==> src/rtl/clock_ctrl.sv <==
// rtl/clock_ctrl.sv - hh:mm:ss timekeeping controller with button-driven set mode
//
// Sequences the time-of-day counters from the 1 Hz TIMER carry and lets the
// user set hour, minute and second with debounced button pulses.
//
// Ports:
//   clk        in   system clock, rising edge
//   rst        in   synchronous active-high reset
//   tick       in   one-cycle pulse per second from the TIMER
//   btn_mode   in   one-cycle pulse, advances RUN->SET_HOUR->SET_MIN->SET_SEC->RUN
//   btn_inc    in   one-cycle pulse, increments the selected field in set mode
//   hour       out  current hour 0..23
//   min        out  current minute 0..59
//   sec        out  current second 0..59
//   mode       out  0=RUN 1=SET_HOUR 2=SET_MIN 3=SET_SEC
//   blink      out  blink phase for the field being set
//   timer_rst  out  reset pulse to the TIMER
//   day_pulse  out  one-cycle pulse on 23:59:59 -> 00:00:00
module clock_ctrl #(
    parameter logic [4:0] INIT_HOUR   = 5'd0,
    parameter logic [5:0] INIT_MIN    = 6'd0,
    parameter logic [5:0] INIT_SEC    = 6'd0,
    parameter logic [7:0] BLINK_TICKS = 8'd1
) (
    input  logic       clk,
    input  logic       rst,
    input  logic       tick,
    input  logic       btn_mode,
    input  logic       btn_inc,
    output logic [4:0] hour,
    output logic [5:0] min,
    output logic [5:0] sec,
    output logic [1:0] mode,
    output logic       blink,
    output logic       timer_rst,
    output logic       day_pulse
);

    typedef enum logic [1:0] {
        RUN      = 2'd0,
        SET_HOUR = 2'd1,
        SET_MIN  = 2'd2,
        SET_SEC  = 2'd3
    } state_t;

    state_t     state;
    state_t     state_nxt;
    logic [7:0] blink_cnt;
    logic       rst_q;

    logic in_set;
    logic enter_set;
    logic exit_set;
    logic run_tick;
    logic do_inc;
    logic sec_wrap;
    logic min_wrap;
    logic hour_wrap;
    logic blink_due;

    // State register
    always_ff @(posedge clk) begin
        if (rst) begin
            state <= RUN;
        end else begin
            state <= state_nxt;
        end
    end

    // Next-state logic
    always_comb begin
        state_nxt = state;
        if (btn_mode) begin
            case (state)
                RUN:      state_nxt = SET_HOUR;
                SET_HOUR: state_nxt = SET_MIN;
                SET_MIN:  state_nxt = SET_SEC;
                default:  state_nxt = RUN;
            endcase
        end
    end

    // Decode of state and inputs feeding the registered datapath
    always_comb begin
        in_set    = (state != RUN);
        enter_set = (state == RUN) && btn_mode;
        exit_set  = (state == SET_SEC) && btn_mode;
        run_tick  = (state == RUN) && tick;
        // btn_mode takes priority over btn_inc in set states
        do_inc    = in_set && btn_inc && !btn_mode;
        sec_wrap  = (sec == 6'd59);
        min_wrap  = (min == 6'd59);
        hour_wrap = (hour == 5'd23);
        blink_due = (blink_cnt == BLINK_TICKS - 8'd1);
    end

    assign mode = state;

    // Remembers that reset was asserted on the previous edge so timer_rst
    // stretches one cycle past the release of rst.
    always_ff @(posedge clk) begin
        rst_q <= rst;
    end

    always_ff @(posedge clk) begin
        if (rst) begin
            hour      <= INIT_HOUR;
            min       <= INIT_MIN;
            sec       <= INIT_SEC;
            blink     <= 1'b0;
            blink_cnt <= 8'd0;
            day_pulse <= 1'b0;
            timer_rst <= 1'b1;
        end else begin
            day_pulse <= 1'b0;
            // Leaving set mode re-arms the TIMER so the next second is full length
            timer_rst <= rst_q | exit_set;

            if (run_tick) begin
                sec <= sec_wrap ? 6'd0 : sec + 6'd1;
                if (sec_wrap) begin
                    min <= min_wrap ? 6'd0 : min + 6'd1;
                    if (min_wrap) begin
                        hour <= hour_wrap ? 5'd0 : hour + 5'd1;
                    end
                end
                day_pulse <= sec_wrap && min_wrap && hour_wrap;
            end

            // Field increments wrap locally and never carry
            if (do_inc) begin
                case (state)
                    SET_HOUR: hour <= hour_wrap ? 5'd0 : hour + 5'd1;
                    SET_MIN:  min  <= min_wrap ? 6'd0 : min + 6'd1;
                    SET_SEC:  sec  <= sec_wrap ? 6'd0 : sec + 6'd1;
                    default:  ;
                endcase
            end

            if (enter_set) begin
                blink     <= 1'b1;
                blink_cnt <= 8'd0;
            end else if (exit_set || !in_set) begin
                blink     <= 1'b0;
                blink_cnt <= 8'd0;
            end else if (tick) begin
                if (blink_due) begin
                    blink     <= ~blink;
                    blink_cnt <= 8'd0;
                end else begin
                    blink_cnt <= blink_cnt + 8'd1;
                end
            end
        end
    end

endmodule

==> config.mk <==
export PLATFORM = ihp-sg13g2
export DESIGN_NAME = clock_ctrl
export DESIGN_NICKNAME = d
export VERILOG_FILES = /design/src/rtl/clock_ctrl.sv
export SDC_FILE = /design/constraint.sdc
export NUM_CORES = 1
export LEC_CHECK = 0
export BUFFER_PORTS_ARGS = -buffer_cell sg13g2_buf_2
export CORE_UTILIZATION = 62
export CTS_BUF_LIST = sg13g2_buf_2 sg13g2_buf_4 sg13g2_buf_8
export CTS_CLUSTER_SIZE = 6
export DETAILED_ROUTE_END_ITERATION = 8
export PLACE_DENSITY = 0.88
export RECOVER_POWER = 25
export SETUP_SLACK_MARGIN = 0.2
export SLEW_MARGIN = 20
export SYNTH_ARGS = -nofsm -noshare
export SYNTH_HDL_FRONTEND = slang
export SYNTH_SLANG_ARGS = --single-unit
==> constraint.sdc <==
create_clock -name clk -period 2.8 [get_ports clk]
set_input_delay 0.42 -clock clk [delete_from_list [all_inputs] [get_ports clk]]
set_output_delay 0.42 -clock clk [all_outputs]
set_load 0.01 [all_outputs]
==> results.json, run 1 <==
{
  "status": "complete, no violations",
  "routed-wl-metal4_um": 233,
  "wl_metal2_um": 3005,
  "final_hold_viol_count": 0,
  "power.share.sequential_pct": 74.7,
  "cts_setup_buffers": 0,
  "cts_buffers": 9,
  "fin_crit_sh_pct": 46.59,
  "critPathMaxFanout": 6,
  "slowest_stage": "dfrbpq_1",
  "yosysTopAreaCell": "dfrbpq_1",
  "grt_usage_pct": 7.086,
  "swShare_pct": 15.89,
  "post-place-ws_ns": 1.374,
  "drv_slew": 0,
  "cp_slowest_stage_delay_ns": 0.21,
  "fin_ws_ns": 1.495,
  "critPathArrivalTime_ns": 1.39,
  "htree_levels": 3,
  "cts_tree": "done",
  "fin_hold_ws_ns": 0.3063,
  "end_kind": "register",
  "dr.first_iter.drc_count": 108,
  "wl_metal3_um": 1876,
  "fmax_mhz": 766.6,
  "ant_nets": 0,
  "p_sw_uw": 130.7,
  "r2r_start": "mode[1]$_SDFFE_PP0P_",
  "r2r_setup_slack_ns": 1.50,
  "multi_input_area_mm2": 0.001328,
  "final_nets": 248,
  "synthMostInstantiatedCell": "dfrbpq_1",
  "utilization_pct": 78.57,
  "min_path_type": "register to register",
  "antenna_found_initial": 0,
  "cts.hold.buffers_added": 0,
  "die_area_mm2": 0.01082,
  "cp-start-kind": "register",
  "worstPathCellList": "buf_1 -> nand2b_1 -> or3_1 -> a21oi_1 -> nand4_1 -> a21oi_1",
  "synth.top_cell.area_share_pct": 51.41,
  "vias": 1390,
  "power.internal_uw": 691.9,
  "fillers": 187,
  "wl_per_cell_um": 21.14,
  "start_util_pct": 66.97,
  "maxSlewHeadroom_pct": 87.86,
  "r2r_end": "min[4]$_SDFF_PP0_",
  "cts.path.max_buffers": 2,
  "seq_area_frac_synth_pct": 51.41,
  "leakagePower_uw": 0.07409,
  "synthToLayoutAreaGrowth_pct": 17.32,
  "synth_cell_types": 31,
  "fin_area_mm2": 0.003466,
  "die_h_um": 104.0,
  "die_w_um": 104.0,
  "place_area_mm2": 0.003397,
  "holdPathEnd": "timer_rst$_SDFF_PP1_",
  "drt_first_pass_iters": 4,
  "port-buffer-count": 26,
  "clock_skew_ns": 0.005465,
  "path_delay_family": "simple AND/OR/NAND/NOR gates",
  "cp.required_ns": 2.89,
  "synthTopCellsByArea": "dfrbpq_1 51%, nor2_1 4.9%, a21oi_1 4.0%, xnor2_1 3.9%, nor2b_1 3.4%",
  "hold_start": "rst_q$_DFF_P_",
  "post_cts_resized": 0,
  "ir_worst_vdd_mv": 1.367,
  "fin_tns_setup_ns": 0,
  "rsz0062_at_grt": "false",
  "well_tap_count": 0,
  "place.gp.congestion": 0.4761,
  "rows": 17,
  "drc": 0,
  "ys_warn_count": 1,
  "worst_slew_pin_slew_ns": 0.3045,
  "n_antenna_cell": 0,
  "synthCells": 174,
  "critPathBufInv": 1,
  "synth_common_cells": "31 x dfrbpq_1, 20 x nor2_1, 13 x a21oi_1",
  "overflow": 0,
  "finalSetupViolCount": 0,
  "pwr-share-comb_pct": 6.3,
  "grt_max_degree": 9,
  "cts_num_sinks": 31,
  "netlist_area_mm2": 0.002954,
  "crit_type": "register to register",
  "crit_path_frequent_cell": "a21oi_1",
  "grt_pass1_vias": 1354,
  "worst_r2r_path_depth": 6,
  "vias_per_cell": 5.744,
  "post-dp-hpwl_um": 4091,
  "p_clk_share_pct": 19.1,
  "grt_pass1_wl_um": 8280,
  "synth-seq-cells": 31,
  "cap_violations": 0,
  "fin_crit_ns": 1.305,
  "power.density_mw_per_mm2": 237.4,
  "hold_depth": 2,
  "drv_fanout": 0,
  "clk-insertion-delay-late_ns": 0.23,
  "fp.coreArea_mm2": 0.004411,
  "regArea_mm2": 0.001519,
  "ios": 27,
  "clk_pin_slew_worst_paths_ns": 0.05,
  "drive_above_1_share_pct": 12.40,
  "ctsRootBufferMaster": "buf_2",
  "syn_avg_cell_area_um2": 16.98,
  "yosys_most_used_dff": "dfrbpq_1",
  "wirelength_um": 5115
}
per-stage QoR:
step           cells  power [uW]
2_1_floorplan    204       658.8
3_3_place_gp     232       670.9
3_5_place_dp     232       674.3
4_1_cts          242       829.1
5_1_grt          242       858.0
6_report         242       822.7
layer usage:
metal	share of wire (%)	vias up	global-route usage (%)
Metal5	0	-	0
Metal4	4.6	0	0.2254
Metal3	37	55	9.256
Metal2	59	611	20.38
Metal1	-	724	-
sequential cells by signal, summed over array words and instances (netlist names):
signal and flops:
min 6, hour 5, mode 2, blink 1
rst_q 1, sec 6, day_pulse 1, timer_rst 1
blink_cnt 8
power groups by stage:
stage	Clock [uW]	Sequential [uW]	Combinational, uW
2_1_floorplan	0	623	36.3
3_3_place_gp	0	622	49.0
3_5_place_dp	0	623	51.5
4_1_cts	163	614	51.8
5_1_grt	187	613	57.5
6_report	157	614	51.6
cell usage in the layout (no fill, tap or decap), drive strengths merged:
cell    instances
xnor2           8
nor4            4
nor3            7
nand3           9
xor2            5
or4             2
buf            42
nand4           2
inv             8
dfrbpq         31
and3            1
mux2            4
a21o            2
nand3b          5
and4            1
nand2b          5
and2            1
nor2b          12
nand2          11
or3             5
or2             2
o21ai          10
tiehi          31
nor2           20
a21oi          14
kinds of logic (layout without fill, tap and decap cells):
group	after synthesis	count (layout)	synth area share, %
other	1	31	0.2457
multiplexers	4	4	2.457
XOR/XNOR	13	13	6.388
AND/OR/NAND/NOR	87	87	27.70
buffers and inverters	12	50	3.378
flip-flops	31	31	51.41
AO/OA/AOI/OAI	26	26	8.415
layout make-up:
type	count	share of cell area, %
Timing Repair Buffer	33	7.749
Multi-Input combinational cell	130	38.32
Inverter	7	1.099
Sequential cell	31	43.82
Tie cell	31	6.492
Clock buffer	9	2.356
Clock inverter	1	0.1571
worst max-delay path by stage:
stage                              start                 to  cells after the start
CTS                 mode[1]$_SDFFE_PP0P_  min[4]$_SDFF_PP0_                      6
global route           sec[3]$_SDFF_PP0_  min[4]$_SDFF_PP0_                      5
detailed placement                  tick  min[4]$_SDFF_PP0_                      6
finish              mode[1]$_SDFFE_PP0P_  min[4]$_SDFF_PP0_                      6
floorplan                       btn_mode  sec[5]$_SDFF_PP0_                      6
global placement                    tick  min[4]$_SDFF_PP0_                      6
worst min-delay path: cells and delay by family (launching register included):
kind | cells | cell delay, ns
DFF | 1 | 0.18
and+or+nand+nor | 2 | 0.06
Note: power is estimated with default switching activity, not from simulation.
==> run 2, diff against run 1 <==
CORE_ASPECT_RATIO = 0.7   (was not set)
CORE_UTILIZATION = 52   (was 62)
PLACE_DENSITY = 0.79   (was 0.88)
clock period = 1.1 ns   (was 2.8 ns; I/O delays follow)
==> results.json, run 2 (synthesized netlist as in run 1, its figures left out) <==
{
  "cts_tree": "done",
  "grt_pass1_vias": 1632,
  "dr.first_iter.drc_count": 186,
  "cts_num_sinks": 31,
  "fin_tns_setup_ns": -0.2011,
  "hold_depth": 1,
  "worstPathCellList": "nand3b_1 -> nor4_2 -> a21oi_2 -> buf_8 -> nor2b_2 -> mux2_1",
  "post-dp-hpwl_um": 3956,
  "drv_slew": 0,
  "crit_type": "register to register",
  "worstSetupPathDepth": 6,
  "wl_per_cell_um": 23.12,
  "worst_r2r_path_depth": 6,
  "well_tap_count": 0,
  "fin_crit_ns": 1.141,
  "power.density_mw_per_mm2": 574.7,
  "layout_commonest_cell": "buf_1",
  "ant_nets": 0,
  "maxSlewHeadroom_pct": 92.59,
  "leakagePower_uw": 0.09863,
  "clk-insertion-delay-late_ns": 0.22,
  "fillers": 228,
  "cts_buffers": 9,
  "cp-start-kind": "register",
  "overflow": 0,
  "cap_violations": 0,
  "min_path_type": "input pin to register",
  "place_area_mm2": 0.003587,
  "final_nets": 309,
  "ctsRootBufferMaster": "buf_4",
  "wirelength_um": 7120,
  "fmax_mhz": 876.5,
  "die_w_um": 125.1,
  "port-buffer-count": 26,
  "vias": 1727,
  "drive_above_1_share_pct": 29.22,
  "path_delay_family": "simple AND/OR/NAND/NOR gates",
  "place.gp.congestion": 0.4851,
  "cts.path.max_buffers": 2,
  "drv_fanout": 0,
  "slowest_stage": "dfrbpq_2",
  "start_util_pct": 54.41,
  "rows": 16,
  "die_h_um": 98.06,
  "fp.coreArea_mm2": 0.005429,
  "drc": 0,
  "end_kind": "register",
  "cts.hold.buffers_added": 0,
  "drt_first_pass_iters": 4,
  "critPathArrivalTime_ns": 1.25,
  "critPathBufInv": 1,
  "largest_reg_flops": 8,
  "vias_per_cell": 5.607,
  "critPathMaxFanout": 5,
  "cp.required_ns": 1.21,
  "htree_levels": 3,
  "antenna_found_initial": 0,
  "clock_skew_ns": 0.006215,
  "grt_max_degree": 9,
  "fin_ws_ns": -0.04093,
  "final_cell_mix": "57 x buf_1, 34 x buf_2, 31 x tiehi",
  "n_antenna_cell": 0,
  "violations": "negative setup slack",
  "status": "finished with violations",
  "grt_usage_pct": 7.658,
  "clk_pin_slew_worst_paths_ns": 0.04,
  "cp_slowest_stage_delay_ns": 0.20,
  "synthToLayoutAreaGrowth_pct": 46.19,
  "fin_area_mm2": 0.004318,
  "final_hold_viol_count": 0,
  "regMostFlops": "blink_cnt",
  "fin_crit_sh_pct": 103.7,
  "rsz0062_at_grt": "true",
  "ios": 27,
  "grt_pass1_wl_um": 10260,
  "worst_slew_pin_slew_ns": 0.1857,
  "ir_worst_vdd_mv": 11.78,
  "largestRegisters": "blink_cnt: 8 flops, min: 6 flops, sec: 6 flops",
  "die_area_mm2": 0.01227,
  "finalSetupViolCount": 7
}
[run 2: repair_timing]
| item | 4_1_cts | 5_1_grt |
|---|---|---|
| endpoints found under the hold margin | 0 | 0 |
| setup buffers | 20 | 20 |
| cloned | 0 | 0 |
| resized for setup | 22 | 25 |
| pin swaps | 30 | 21 |
| endpoints found under the setup margin | 26 | 28 |
[run 2: path summary, 6_finish.rpt]
path	start	to	slack (ns)
worst max-delay path	mode[0]$_SDFFE_PP0P_	hour[1]$_SDFF_PP0_	-0.04
worst min-delay path	rst	rst_q$_DFF_P_	0.06
worst max register to register	mode[0]$_SDFFE_PP0P_	hour[1]$_SDFF_PP0_	-0.04
worst min register to register	rst_q$_DFF_P_	timer_rst$_SDFF_PP1_	0.30
[run 2: metrics by stage]
stage / total power [uW] / util [%] / setup WS, ns / hold slack, ns / instances
2_1_floorplan: 1689 / - / 0.04379 / 0.1972 / 204
3_3_place_gp: 1726 / 66.08 / 0.04260 / 0.2877 / 253
3_5_place_dp: 1731 / 66.08 / -0.02740 / 0.2858 / 253
4_1_cts: 2432 / 74.43 / 0.05050 / 0.05726 / 288
5_1_grt: 2557 / 79.55 / -0.1262 / 0.04253 / 308
6_report: 2482 / 79.55 / -0.04093 / 0.06235 / 308
[run 2: routing by layer]
metal   routed length, um  global-route usage [%]  up-vias
Metal1                  -                       -      852
Metal3               2782                   11.10      110
Metal4                624                  0.2817        2
Metal5                  1                       0        -
Metal2               3711                   20.72      763
[run 2: layout make-up]
type | count | area, um2 | area share, %
Clock buffer | 14 | 176.0 | 4.076
Clock inverter | 1 | 5.443 | 0.1261
Inverter | 7 | 38.10 | 0.8824
Multi-Input combinational cell | 130 | 1462 | 33.87
Sequential cell | 31 | 1533 | 35.50
Tie cell | 31 | 225.0 | 5.210
Timing Repair Buffer | 94 | 878.2 | 20.34
[run 2: power breakdown]
part / switching [uW] / internal, uW
registers: 11.5 / 1550
clock network: 286 / 388
logic: 118 / 124
